### config.mk
export PLATFORM = ihp-sg13g2
export DESIGN_NAME = seven_segment_reader
export DESIGN_NICKNAME = d
export VERILOG_FILES = /design/src/rtl/seven_segment_reader.sv
export SDC_FILE = /design/constraint.sdc
export NUM_CORES = 1
export LEC_CHECK = 0
export BUFFER_PORTS_ARGS = -buffer_cell sg13g2_buf_2
export CORE_MARGIN = 20
export CORE_UTILIZATION = 59
export CTS_BUF_LIST = sg13g2_buf_16
export CTS_CLUSTER_SIZE = 8
export DETAILED_ROUTE_END_ITERATION = 10
export PLACE_DENSITY = 0.82
export SYNTH_ARGS = -nofsm -noshare
export SYNTH_HDL_FRONTEND = slang
export SYNTH_SLANG_ARGS = --single-unit
### constraint.sdc
create_clock -name clk -period 1.8 [get_ports clk]
set_input_delay 0.18 -clock clk [delete_from_list [all_inputs] [get_ports clk]]
set_output_delay 0.18 -clock clk [all_outputs]
set_load 0.02 [all_outputs]
### src/rtl/seven_segment_reader.sv
// rtl/seven_segment_reader.sv - decodes a multiplexed two-digit seven-segment display back into BCD and binary frames
module seven_segment_reader #(
  parameter int SETTLE_CYCLES = 4,
  parameter int TIMEOUT       = 4096
) (
  input  logic       clk,
  input  logic       reset,
  input  logic [6:0] segments,
  input  logic       digit,
  output logic [3:0] tens,
  output logic [3:0] units,
  output logic [6:0] value,
  output logic       valid,
  output logic       err,
  output logic       stalled,
  output logic [7:0] frame_count
);

  localparam int CW = $clog2(SETTLE_CYCLES + 1);
  localparam int IW = $clog2(TIMEOUT + 1);

  logic [6:0]    seg_meta, s_seg, p_seg;
  logic          dig_meta, s_digit, p_digit;
  logic [CW-1:0] stable_cnt, stable_next;
  logic          captured;
  logic          digit_changed;
  logic          capture;
  logic [IW-1:0] idle_cnt, idle_next;
  logic          timeout_hit;
  logic          have_tens, have_units;
  logic [3:0]    hold_tens, hold_units;
  logic          err_pend;
  logic [3:0]    dec_val;
  logic          dec_ok;

  // Two-flop synchronizer on the display lines; the display is driven from another domain.
  always_ff @(posedge clk) begin
    if (reset) begin
      seg_meta <= 7'd0;
      s_seg    <= 7'd0;
      dig_meta <= 1'b0;
      s_digit  <= 1'b0;
    end else begin
      seg_meta <= segments;
      s_seg    <= seg_meta;
      dig_meta <= digit;
      s_digit  <= dig_meta;
    end
  end

  // Stability counter, digit-change detect, capture strobe and watchdog next-state.
  always_comb begin
    digit_changed = (s_digit != p_digit);
    stable_next   = '0;
    if ({s_seg, s_digit} == {p_seg, p_digit}) begin
      if (stable_cnt == CW'(SETTLE_CYCLES)) begin
        stable_next = stable_cnt;
      end else begin
        stable_next = stable_cnt + CW'(1);
      end
    end
    // A digit change re-arms capture in the same cycle so SETTLE_CYCLES=1 still works.
    capture = (!captured || digit_changed) && (stable_next == CW'(SETTLE_CYCLES - 1));
    idle_next = '0;
    if (!digit_changed) begin
      if (idle_cnt == IW'(TIMEOUT)) begin
        idle_next = idle_cnt;
      end else begin
        idle_next = idle_cnt + IW'(1);
      end
    end
    timeout_hit = (idle_next == IW'(TIMEOUT));
  end

  // Segment pattern to BCD; a blank digit reads as zero so a suppressed leading tens decodes.
  always_comb begin
    dec_val = 4'd0;
    dec_ok  = 1'b1;
    case (s_seg)
      7'h3F: dec_val = 4'd0;
      7'h06: dec_val = 4'd1;
      7'h5B: dec_val = 4'd2;
      7'h4F: dec_val = 4'd3;
      7'h66: dec_val = 4'd4;
      7'h6D: dec_val = 4'd5;
      7'h7D: dec_val = 4'd6;
      7'h07: dec_val = 4'd7;
      7'h7F: dec_val = 4'd8;
      7'h6F: dec_val = 4'd9;
      7'h00: dec_val = 4'd0;
      default: dec_ok = 1'b0;
    endcase
  end

  // Previous synced sample, stability count and one-capture-per-phase flag.
  always_ff @(posedge clk) begin
    if (reset) begin
      p_seg      <= 7'd0;
      p_digit    <= 1'b0;
      stable_cnt <= '0;
      captured   <= 1'b0;
    end else begin
      p_seg      <= s_seg;
      p_digit    <= s_digit;
      stable_cnt <= stable_next;
      if (capture) begin
        captured <= 1'b1;
      end else if (digit_changed) begin
        captured <= 1'b0;
      end
    end
  end

  // Digit-line watchdog; stalled follows the saturated idle count.
  always_ff @(posedge clk) begin
    if (reset) begin
      idle_cnt <= '0;
      stalled  <= 1'b0;
    end else begin
      idle_cnt <= idle_next;
      stalled  <= timeout_hit;
    end
  end

  // Holding registers, frame assembly and output pulses; later assignments take priority.
  always_ff @(posedge clk) begin
    if (reset) begin
      have_tens   <= 1'b0;
      have_units  <= 1'b0;
      hold_tens   <= 4'd0;
      hold_units  <= 4'd0;
      tens        <= 4'd0;
      units       <= 4'd0;
      value       <= 7'd0;
      valid       <= 1'b0;
      err         <= 1'b0;
      err_pend    <= 1'b0;
      frame_count <= 8'd0;
    end else begin
      valid    <= 1'b0;
      err      <= err_pend;
      err_pend <= 1'b0;
      if (have_tens && have_units) begin
        tens        <= hold_tens;
        units       <= hold_units;
        value       <= {hold_tens, 3'b000} + {2'b00, hold_tens, 1'b0} + {3'b000, hold_units};
        valid       <= 1'b1;
        frame_count <= frame_count + 8'd1;
        have_tens   <= 1'b0;
        have_units  <= 1'b0;
      end
      if (timeout_hit && !capture) begin
        have_tens  <= 1'b0;
        have_units <= 1'b0;
      end
      if (capture) begin
        if (!dec_ok) begin
          err_pend   <= 1'b1;
          have_tens  <= 1'b0;
          have_units <= 1'b0;
        end else if (s_digit) begin
          hold_tens <= dec_val;
          have_tens <= 1'b1;
        end else begin
          hold_units <= dec_val;
          have_units <= 1'b1;
        end
      end
    end
  end

endmodule
After elaboration in Yosys (flattened, before gate mapping)
Index checks and enable logic that the tools add are counted.
{"block": "totals", "reg_bits": 78, "elab_cells": 76, "output_inout_bits": 26}
{"block": "classes", "eq_ne": 16, "mux": 20, "bitwise_logic": 2, "reduce_logical": 12, "addsub": 5}
{"op": "== test 7 bit, second input constant", "count": 7}
{"op": "one-hot mux 4 bit (9 select lines)", "count": 1}
{"op": "== test 13 bit, second input constant", "count": 2}
{"op": "two-way mux 13 bit", "count": 2}
{"op": "two-way mux 1 bit", "count": 15}
{"op": "== test 7 x 3 -> 1 bit, second input constant", "count": 2}
{"op": "adder 13 x 1 -> 13 bit, second input constant", "count": 1}
{"op": "OR reduction 11 bit", "count": 1}
{"op": "adder 8 x 1 -> 8 bit, second input constant", "count": 1}
{"op": "== test 8 bit", "count": 1}
{"op": "adder 7 x 4 -> 7 bit", "count": 1}
{"op": "adder 7 x 5 -> 7 bit", "count": 1}
{"op": "== test 7 x 6 -> 1 bit, second input constant", "count": 1}
{"op": "logical NOT 7 bit", "count": 1}
{"op": "two-way mux 3 bit", "count": 2}
{"op": "AND reduction 3 bit", "count": 2}
{"op": "adder 3 x 1 -> 3 bit, second input constant", "count": 1}
{"op": "== test 3 x 2 -> 1 bit, second input constant", "count": 1}
{"op": "== test 3 bit, second input constant", "count": 1}
{"op": "logical AND 1 bit", "count": 3}
{"op": "logical NOT 1 bit", "count": 2}
{"op": "NOT 1 bit", "count": 2}
{"op": "nonzero test 2 bit", "count": 1}
{"op": "OR reduction 2 bit", "count": 1}
{"op": "2 further kinds", "count": 2}

Longest topological paths before layout
Gate-level depths: netlist of the first run.
{"block": "depth", "word_depth": 11, "mapped_depth": 7}

Least setup slack after synthesis of the first run
No wires, ideal clock.
{"block": "synth_path", "path_kind": "register to register", "from": "register s_digit", "to": "register hold_tens[1]", "setup_ns": 0.122, "path_buffers": 0, "arrival_ns": 1.131, "stages_incl_launch_ff": 7, "path_slack_ns": 0.547, "t_required_ns": 1.678, "synth_period_minus_slack_ns": 1.253, "path_cell_list": "dfrbpq_1 xnor2_1 nand4_1 nor2_1 nand4_1 nor2_2 mux2_1"}
{"block": "synth_between", "elab_chain_cells": 5, "elab_cells_between_ends": 7}
{"element": "start: declaration", "line": "23", "text": "logic dig_meta, s_digit, p_digit;"}
{"element": "start signal: assignment", "line": "47", "text": "s_digit <= dig_meta;"}
{"element": "== test 8 bit", "line": "55", "text": "if ({s_seg, s_digit} == {p_seg, p_digit}) begin"}
{"element": "two-way mux 3 bit", "line": "55"}
{"element": "== test 3 x 2 -> 1 bit", "line": "63", "text": "capture = (!captured || digit_changed) && (stable_next == CW'(SETTLE_CYCLES - 1));"}
{"element": "logical AND 1 bit", "line": "63"}
{"element": "AND reduction 3 bit (no line) (*)"}
{"element": "end signal: assignment", "line": "162", "text": "hold_tens <= dec_val;"}
{"element": "end: declaration", "line": "31", "text": "logic [3:0] hold_tens, hold_units;"}
Every way passes the cells marked *; elsewhere a longest branch is shown, timed or not.
A chain may end at the register's enable or synchronous reset.

Final worst setup path of the first run
{"block": "layout_path", "from": "register idle_cnt[0]", "to": "register have_units"}
{"block": "layout_between", "elab_chain_cells": 9, "elab_cells_between_ends": 10}
{"element": "start: declaration", "line": "28", "text": "logic [IW-1:0] idle_cnt, idle_next;"}
{"element": "start signal: assignment", "line": "120", "text": "idle_cnt <= idle_next;"}
{"element": "adder 13 x 1 -> 13 bit / == test 13 bit (equally long branches)", "line": "69, 66"}
{"element": "two-way mux 13 bit (*)", "line": "66", "text": "if (idle_cnt == IW'(TIMEOUT)) begin"}
{"element": "two-way mux 13 bit (*)", "line": "65", "text": "if (!digit_changed) begin"}
{"element": "== test 13 bit (*)", "line": "72", "text": "timeout_hit = (idle_next == IW'(TIMEOUT));"}
{"element": "logical AND 1 bit (*)", "line": "152", "text": "if (timeout_hit && !capture) begin"}
{"element": "two-way mux 1 bit (*)", "line": "152"}
{"element": "two-way mux 1 bit", "line": "161", "text": "end else if (s_digit) begin"}
{"element": "two-way mux 1 bit", "line": "157", "text": "if (!dec_ok) begin"}
{"element": "two-way mux 1 bit (*)", "line": "156", "text": "if (capture) begin"}
{"element": "end signal: assignment", "line": "154", "text": "have_units <= 1'b0;"}
{"element": "end signal: assignment", "line": "160", "text": "have_units <= 1'b0;"}
{"element": "end signal: assignment", "line": "166", "text": "have_units <= 1'b1;"}
{"element": "end: declaration", "line": "30", "text": "logic have_tens, have_units;"}
Marks and branches as above.

==> results of run 1 <==
[power groups by stage]
stage                     logic [W]  clock network (W)  registers [W]
after floorplan           0.0000806                  0        0.00238
after global placement    0.0000990                  0        0.00238
after detailed placement   0.000101                  0        0.00238
after CTS                  0.000102            0.00193        0.00237
after global routing       0.000120            0.00200        0.00237
final                      0.000105            0.00190        0.00237
[worst max-delay path by stage]
| stage | start | to | slack [ps] | depth (start not counted) |
|---|---|---|---|---|
| 2_1_floorplan | s_digit | hold_tens[1] | 550 | 6 |
| 6_report | idle_cnt[0] | have_units | 310 | 6 |
| 5_1_grt | s_seg[3] | have_tens | 210 | 6 |
| 3_5_place_dp | s_digit | hold_tens[3] | 380 | 6 |
| 4_1_cts | idle_cnt[0] | have_units | 340 | 6 |
| 3_3_place_gp | s_digit | have_units | 430 | 6 |
[per-stage QoR]
| stage | utilization | hold slack [ps] | total power [W] | instance area (sq um) | std cells |
|---|---|---|---|---|---|
| finish | 0.780 | 122 | 0.00437 | 8590 | 536 |
| global route | 0.780 | 112 | 0.00448 | 8590 | 536 |
| CTS | 0.780 | 110 | 0.00440 | 8590 | 536 |
| detailed placement | 0.708 | 248 | 0.00248 | 7810 | 516 |
| global placement | 0.708 | 247 | 0.00248 | 7810 | 516 |
| floorplan | - | 246 | 0.00246 | 7460 | 477 |
[placed cells by master (no fill, tap or decap), types with 4 or more instances in the layout]
master     n
buf_16    17
nor4_1     6
a221oi_1   4
and2_1     9
nor2_1    45
dfrbpq_1  77
buf_2     35
nor2b_1   36
a21oi_1   23
buf_1     26
nand2_1   38
xnor2_1   21
nand4_1   12
nand2b_1   8
a22oi_1    5
and4_1     4
tiehi     77
a21o_1     6
inv_1     15
mux2_1     9
nor3_1    16
xor2_1    17
o21ai_1   12
nand3_1    9
[synth_stat cells, drive strengths merged]
| cell | n | area share |
|---|---|---|
| nand3 | 9 | 0.012 |
| a22oi | 5 | 0.0078 |
| a21oi | 23 | 0.030 |
| nand2b | 8 | 0.010 |
| nor4 | 7 | 0.013 |
| nand2 | 38 | 0.040 |
| o21ai | 12 | 0.016 |
| a21o | 6 | 0.011 |
| inv | 12 | 0.0094 |
| tiehi | 1 | 0.0010 |
| dfrbpq | 77 | 0.55 |
| xor2 | 17 | 0.036 |
| nand4 | 12 | 0.019 |
| nor3 | 16 | 0.021 |
| mux2 | 9 | 0.024 |
| nor2b | 36 | 0.047 |
| and4 | 4 | 0.0084 |
| buf | 22 | 0.024 |
| or4 | 3 | 0.0063 |
| or2 | 2 | 0.0026 |
| nor2 | 47 | 0.050 |
| and2 | 9 | 0.012 |
| xnor2 | 21 | 0.044 |
| and3 | 1 | 0.0018 |
| a221oi | 4 | 0.0084 |
[sequential cells by signal (all words and copies together) (netlist names)]
name / flops
err: 1
dig_meta: 1
s_seg: 7
p_digit: 1
seg_meta: 7
frame_count: 8
valid: 1
stable_cnt: 3
hold_tens: 4
p_seg: 7
value: 6
units: 4
have_units: 1
err_pend: 1
tens: 4
hold_units: 4
have_tens: 1
idle_cnt: 13
captured: 1
s_digit: 1
stalled: 1
[cell families after synthesis]
| logic type | count (synthesis) | synth area share |
|---|---|---|
| AO/OA/AOI/OAI | 50 | 0.0732 |
| buffers and inverters | 34 | 0.0333 |
| other | 1 | 0.00105 |
| AND/OR/NAND/NOR | 192 | 0.243 |
| flip-flops | 77 | 0.546 |
| multiplexers | 9 | 0.0236 |
| XOR/XNOR | 38 | 0.0798 |
[metal layers]
layer | vias up | wire, um | track usage
Metal1 | 1603 | - | -
Metal2 | 1286 | 6300 | 0.206
Metal3 | 84 | 4150 | 0.0965
Metal4 | 2 | 454 | 0
Metal5 | - | 16 | 0
[layout make-up]
| type | instances | area share |
|---|---|---|
| clock inverter | 3 | 0.00190 |
| timing repair buffer | 61 | 0.0589 |
| tie | 77 | 0.0650 |
| clock buffer | 17 | 0.0897 |
| sequential | 77 | 0.439 |
| multi-input combinational | 289 | 0.338 |
| inverter | 12 | 0.00760 |
==> qor.csv, run 1 <==
metric;value;unit
syn_inst;401;
hold_end;seg_meta[6];
tap-cell-count;0;
dieHeight;148;um
groute.usage.overall;0.0722;
dp_slack;376;ps
ys_seq_elements;77;
die_w;148;um
fin_crit_sh;0.825;
dr.pass1.iters;4;
row_count;27;
cts_sinks;77;
pwr-share-clk;0.435;
cts-buffers-inserted;17;
port_buffers;35;
path_cells;nand4_1, nor4_1, a21oi_1, or4_1, a221oi_1, nor4_1;
grt_pass1_vias;2855;
avgRoutedWirePerCell;20.4;um
postCtsSetupBuffers;0;
skew;4.02;ps
grt_max_degree;17;
fin_ws;314;ps
worst_setup_path_end_kind;register;
cts_tree;done;
initial_utilization;0.627;
cp_max_fo;7;
cp-start-kind;register;
antenna_found_initial;0;
detailroute.via_count;2975;
seqPwrFrac;0.541;
worst_slew_pin_slew;317;ps
required;1890;ps
hp-start;segments[6];
io_pins;36;
grt_pass1_wl;18000;um
slew_headroom;0.873;
path_delay_family;simple AND/OR/NAND/NOR gates;
cpPeakStageDelay;330;ps
cts-resized-gates;0;
ctsHoldBuffers;0;
nets;545;
htree_levels;4;
dieArea;22000;sq um
syn_to_final_growth;24.3;%
cts_buffer_depth;2;
cp_common_cell;nor4_1;
power.internal;0.00375;W
rsz0062_at_grt;no;
yosys_warnings;1;
arrival;1570;ps
drive_gt1_frac;0.103;
syn_area;6910;sq um
drv_fanout;1;
drtIter0Drc;285;
clkSlewWorstSetupHoldPaths;20;ps
hold_depth;2;
design.core.area;11000;sq um
path_class;register to register;
seqCellArea;3770;sq um
fmax;0.673;GHz
timing.rr.end;have_units;
postRouteAntennaNets;0;
cp_slowest_cell;nand4_1;
cts-root-buf;buf_16;
multiInputGateArea;2900;sq um
violations;fanout limit;
totalWireLength;10900;um
finalHoldViolations;0;
fill_cells;428;
drc_errors;0;
ir_worst_vdd;6.74;mV
r2r-start;idle_cnt[0];
hold_class;input port to register;
drv_cap;0;
place_congestion;0.476;
min_period;1490;ps
diodes;0;
p_sw_frac;0.142;
ys_types;28;
status;complete, but fails checks;
seq_area_frac_synth;0.546;
powerDensity;509;nW/um^2
finalSetupViolCount;0;
syn_area_per_cell;17.2;sq um
dpl.hpwl;7940;um
pwr-share-comb;0.024;
p_leak;210;nW
p_switching;0.000619;W
via_per_inst;5.55;
tns;0;ps
reg2reg_slack;310;ps
drv_slew;0;
overflow;0;
critPathBufInv;0;
reg2regPathDepth;6;
clock_latency;210;ps
(Power assumes the default switching activity.)
==> inputs of run 2 (changes only) <==
- ABC_AREA: not set -> 1
- CORE_UTILIZATION: 59 -> 53
- PLACE_DENSITY: 0.82 -> 0.78
- clock period: 1.8 -> 1.3 ns (I/O delays scaled with it)
==> qor.csv, run 2 <==
metric;value;unit;change
power;0.00621;W;was 0.00437 W
hold_class;input port to register;;unchanged
holdWs;71.5;ps;was 122 ps
final_cell_count_no_fill;634;;was 536
grt_max_degree;17;;unchanged
fin_crit_sh;1.11;;was 0.825
dieHeight;151;um;was 148 um
io_pins;36;;unchanged
cp_max_fo;5;;was 7
finalHoldViolations;0;;unchanged
design.core.area;11700;sq um;was 11,000 sq um
tap-cell-count;0;;unchanged
drive_gt1_frac;0.207;;was 0.103
post-synth-top-count-cell;dfrbpq_1;;unchanged
detailroute.via_count;3281;;was 2,975
wl_metal3;4360;um;was 4150 um
required;1390;ps;was 1890 ps
groute.usage.overall;0.0693;;was 0.0722
arrival;1530;ps;was 1570 ps
initial_utilization;0.560;;was 0.627
metal2Wirelength;7100;um;was 6300 um
synth_commonest_cells;dfrbpq_1 (77), nor2_1 (58), inv_1 (39), nand2_1 (39), nor3_1 (29);;was dfrbpq_1 (77), nor2_1 (45), nand2_1 (38), nor2b_1 (36), a21oi_1 (23)
ys_seq_elements;77;;unchanged
cts-root-buf;buf_16;;unchanged
overflow;0;;unchanged
cp_slowest_cell;o21ai_1;;was nand4_1
dpl.hpwl;8180;um;was 7940 um
yosys_warnings;1;;unchanged
clkSlewWorstSetupHoldPaths;20;ps;about the same
dr.pass1.iters;4;;unchanged
totalWireLength;12200;um;was 10,900 um
wl_metal4;688;um;was 454 um
fin_ws;-138;ps;was 314 ps
final_common_cell;buf_1;;
syn_area;6570;sq um;was 6910 sq um
diodes;0;;unchanged
cts_tree;done;;unchanged
seq_area_frac_synth;0.574;;was 0.546
antenna_found_initial;0;;unchanged
reg2reg_slack;-140;ps;was 310 ps
ctsHoldBuffers;0;;unchanged
drv_cap;0;;unchanged
powerDensity;674;nW/um^2;was 509 nW/um^2
synth_top_area_frac;0.574;;was 0.546
htree_levels;4;;unchanged
nets;631;;was 545
ys_types;27;;was 28
fmax;0.695;GHz;was 0.673 GHz
finalSetupViolCount;12;;was 0
top_regs;idle_cnt (13), frame_count (8);;unchanged
cts_sinks;77;;unchanged
drv_fanout;1;;unchanged
skew;2.68;ps;was 4.02 ps
port_buffers;35;;unchanged
via_per_inst;5.18;;was 5.55
dp.cells;558;;was 516
worst_slew_pin_slew;220;ps;was 317 ps
top_register;idle_cnt;;unchanged
grt_pass1_vias;3116;;was 2,855
p_leak;225;nW;was 210 nW
cp-start-kind;register;;unchanged
grt_pass1_wl;18500;um;was 18,000 um
avgRoutedWirePerCell;19.2;um;was 20.4 um
synth.area.top_cells;dfrbpq_1 (57%), nor2_1 (6.4%), nand2_1 (4.3%);;was dfrbpq_1 (55%), nor2_1 (4.7%), nor2b_1 (4.7%)
dieArea;22900;sq um;was 22,000 sq um
violations;fanout limit, setup timing;;was fanout limit
synth_ff_type;dfrbpq_1;;unchanged
syn_area_per_cell;16.3;sq um;was 17.2 sq um
cts-buffers-inserted;17;;unchanged
syn_inst;404;;was 401
clock_latency;210;ps;about the same
yosys.area.top_type;dfrbpq_1;;unchanged
cpPeakStageDelay;220;ps;was 330 ps
fin_area;9210;sq um;was 8590 sq um
rsz0062_at_grt;yes;;was no
die_w;151;um;was 148 um
final_cell_mix;buf_1 (90), tiehi (77), dfrbpq_1 (66);;was dfrbpq_1 (77), tiehi (77), nor2_1 (45)
worst_setup_path_end_kind;register;;unchanged
syn_to_final_growth;40.1;%;was 24.3%
min_period;1440;ps;was 1490 ps
row_count;28;;was 27
slew_headroom;0.912;;was 0.873
cp_common_cell;nand2_2;;was nor4_1
place_congestion;0.507;;was 0.476
dpl-instance-area;7790;sq um;was 7810 sq um
drv_slew;0;;unchanged
postRouteAntennaNets;0;;unchanged
path_class;register to register;;unchanged
largest_reg_flops;13;;unchanged
cts_buffer_depth;2;;unchanged
drtIter0Drc;266;;was 285
drc_errors;0;;unchanged
utilization;0.785;;was 0.780
status;complete, but fails checks;;unchanged
ir_worst_vdd;9.86;mV;was 6.74 mV
path_cells;buf_8, inv_4, nand2_2, nor2_2, nand4_1, o21ai_1, nor3_2, nand2_2, nand2_2, buf_1, nor2_2, nor3_2;;was nand4_1, nor4_1, a21oi_1, or4_1, a221oi_1, nor4_1
## run 2: changes by cell type after synthesis, moves of 6 or more
cell     previous run  this run
inv_1              12        39
buf_1              19        12
o21ai_1            12        19
nand4_1            12         4
nor3_1             16        29
nor2_1             45        58
nand3_1             9        23
nand2_2             0         6
mux2_1              9         0
a21o_1              6         0
nor2b_1            36        26
xnor2_1            21        10
## run 2: cell families (layout without fill, tap and decap cells)
kind of cell	count (synthesis)	in the layout	synth area share
compound gates	45	45	0.0629
simple gates	206	206	0.266
xor+xnor	22	22	0.0486
flops	77	77	0.574
buf+inv	53	207	0.0478
other cells	1	77	0.00110
## run 2: worst paths after layout
| check | from | endpoint | cells past startpoint |
|---|---|---|---|
| worst min register to register | seg_meta[5] | s_seg[5] | 1 |
| worst min-delay path | segments[5] | seg_meta[5] | 2 |
| worst max-delay path | s_seg[6] | hold_tens[0] | 12 |
| worst max register to register | s_seg[6] | hold_tens[0] | 12 |
## run 2: repair_timing
action | CTS | global route
pin swaps | 14 | 34
setup buffers | 25 | 22
endpoints found under the setup margin | 14 | 19
resized for setup | 12 | 50
## run 2: routing by layer
| layer | track usage | part of all wire | up-vias |
|---|---|---|---|
| Metal2 | 0.194 | 0.58 | 1431 |
| Metal1 | - | - | 1737 |
| Metal5 | 0 | 0.0023 | - |
| Metal4 | 0.00158 | 0.057 | 5 |
| Metal3 | 0.0940 | 0.36 | 108 |
## run 2: worst max-delay path: cells and delay by family, from the launching register on
family / cells / cell delay, ps
and+or+nand+nor: 8 / 690
AOI/OAI and AO/OA: 1 / 220
buffers and inverters: 3 / 210
DFF: 1 / 190
## run 2: cell type report
class | count | area, sq um
clock inverter | 15 | 81.6
sequential | 77 | 3790
timing repair buffer | 134 | 1090
clock buffer | 17 | 771
multi-input combinational | 273 | 2670
inverter | 41 | 245
tie | 77 | 559
fill | 471 | 2520
## run 2: metrics by stage
step	setup slack [ps]	setup TNS [ps]
2_1_floorplan	-0.516	-0.762
3_3_place_gp	-16.9	-30.4
3_5_place_dp	-122	-756
4_1_cts	-36.1	-108
5_1_grt	-257	-2870
6_report	-138	-1290
## run 2: power by group
part | internal, W | total [W] | switching (W)
Clock | 0.00192 | 0.00271 | 0.000795
Sequential | 0.00326 | 0.00327 | 0.0000126
Combinational | 0.0000892 | 0.000226 | 0.000137
Total | 0.00527 | 0.00621 | 0.000944
==> inputs of run 3 (changes only) <==
- BUFFER_PORTS_ARGS: -buffer_cell sg13g2_buf_2 -> not set
- CORE_UTILIZATION: 53 -> 35
- DONT_BUFFER_PORTS: not set -> 1
- PLACE_DENSITY: 0.78 -> not set
==> qor.csv, run 3 (synthesized netlist as in run 2, its figures left out) <==
metric;value;unit;change
clock_latency;220;ps;was 210 ps
dieArea;31300;sq um;was 22,900 sq um
dr.pass1.iters;4;;unchanged
detailroute.via_count;2984;;was 3,281
groute.usage.overall;0.0485;;was 0.0693
drv_slew;0;;unchanged
initial_utilization;0.363;;was 0.560
ir_worst_vdd;4.34;mV;was 9.86 mV
drtIter0Drc;168;;was 266
dpl.hpwl;7580;um;was 8180 um
skew;10.9;ps;was 2.68 ps
syn_to_final_growth;32.7;%;was 40.1%
worst_slew_pin_slew;207;ps;was 220 ps
grt_max_degree;33;;was 17
drc_errors;0;;unchanged
min_period;1370;ps;was 1440 ps
via_per_inst;5.17;;was 5.18
nets;586;;was 631
cts-root-buf;buf_16;;unchanged
worst_setup_path_end_kind;register;;unchanged
totalWireLength;11100;um;was 12,200 um
cp-start-kind;register;;unchanged
cts_sinks;77;;unchanged
final_cell_count_no_fill;577;;was 634
port_buffers;0;;was 35
top_register;idle_cnt;;unchanged
io_pins;36;;unchanged
reg2regPathDepth;12;;unchanged
grt_pass1_wl;17300;um;was 18,500 um
finalSetupViolCount;11;;was 12
design.core.area;18100;sq um;was 11,700 sq um
slew_headroom;0.917;;was 0.912
dieHeight;177;um;was 151 um
avgRoutedWirePerCell;19.2;um;about the same
tap-cell-count;0;;unchanged
dpl-instance-area;7430;sq um;was 7790 sq um
utilization;0.482;;was 0.785
finalHoldViolations;29;;was 0
final_common_cell;tiehi;;was buf_1
path_class;register to register;;unchanged
die_w;177;um;was 151 um
grt_pass1_vias;2974;;was 3,116
overflow;0;;unchanged
status;complete, but fails checks;;unchanged
clkSlewWorstSetupHoldPaths;20;ps;about the same
cp_max_fo;4;;was 5
antenna_found_initial;0;;unchanged
drv_cap;0;;unchanged
hold_depth;1;;was 2
drv_fanout;1;;unchanged
fin_ws;-74.4;ps;was -138 ps
required;1390;ps;about the same
holdWs;-17.4;ps;was 71.5 ps
postRouteAntennaNets;0;;unchanged
powerDensity;704;nW/um^2;was 674 nW/um^2
fmax;0.728;GHz;was 0.695 GHz
largest_reg_flops;13;;unchanged
p_leak;636;nW;was 225 nW
top_regs;idle_cnt (13), frame_count (8);;unchanged
diodes;0;;unchanged
fin_crit_sh;1.06;;was 1.11
hold_class;input port to register;;unchanged
htree_levels;4;;unchanged
fin_area;8730;sq um;was 9210 sq um
drive_gt1_frac;0.125;;was 0.207
place_congestion;0.485;;was 0.507
final_cell_mix;tiehi (77), buf_1 (75), dfrbpq_1 (69);;was buf_1 (90), tiehi (77), dfrbpq_1 (66)
cts-buffers-inserted;17;;unchanged
arrival;1460;ps;was 1530 ps
rsz0062_at_grt;yes;;unchanged
dp.cells;520;;was 558
cts_buffer_depth;2;;unchanged
row_count;35;;was 28
cts_tree;done;;unchanged
violations;hold timing, fanout limit, setup timing;;was fanout limit, setup timing
run 3: metrics by stage:
step                setup slack (ps)  setup TNS, ps  power, W
floorplan                     -0.516         -0.762   0.00342
global placement               -77.5           -186   0.00344
detailed placement             -90.1           -448   0.00344
CTS                            -47.4           -196   0.00617
global route                    -163          -1710   0.00630
finish                         -74.4           -371   0.00614
run 3: layer usage:
| layer | vias to the layer above | track usage | wire length, um |
|---|---|---|---|
| Metal4 | 0 | 0.00189 | 339 |
| Metal1 | 1630 | - | - |
| Metal2 | 1294 | 0.124 | 6220 |
| Metal3 | 60 | 0.0746 | 4550 |
| Metal5 | - | 0 | 0 |
run 3: layout make-up:
type	count	area, sq um
Tie cell	77	559
Fill cell	1058	9370
Multi-Input combinational cell	273	2610
Clock inverter	3	16.3
Sequential cell	77	3790
Clock buffer	17	771
Timing Repair Buffer	89	751
Inverter	41	234
run 3: path summary, 6_finish.rpt:
| path | startpoint | endpoint | slack (ps) |
|---|---|---|---|
| setup / recovery | idle_cnt[0] | have_tens | -70 |
| hold / removal | reset | idle_cnt[11] | -20 |
| setup reg to reg | idle_cnt[0] | have_tens | -70 |
| hold reg to reg | seg_meta[3] | s_seg[3] | 250 |
run 3: worst max-delay path, stage by stage (launching register included):
cell and delay, ps:
dfrbpq_2 180, nand2_2 70, nor3_2 100, nand3_1 130, nor2b_2 80, nand4_1 100, buf_2 120, xnor2_1 110
nand2_1 80, nor2_2 60, nand2_2 80, nor2_2 90, nor3_1 50
run 3: report_power, final:
part / switching (W) / internal [W]
logic: 0.000121 / 0.0000881
registers: 0.0000120 / 0.00326
clock network: 0.000768 / 0.00189
total: 0.000902 / 0.00524
run 3: timing repair:
item,CTS,global route
hold buffers,9,0
gates resized for setup,11,27
pin swaps,11,21
endpoints found under the hold margin,32,0
setup buffers,10,14
endpoints found under the setup margin,14,17
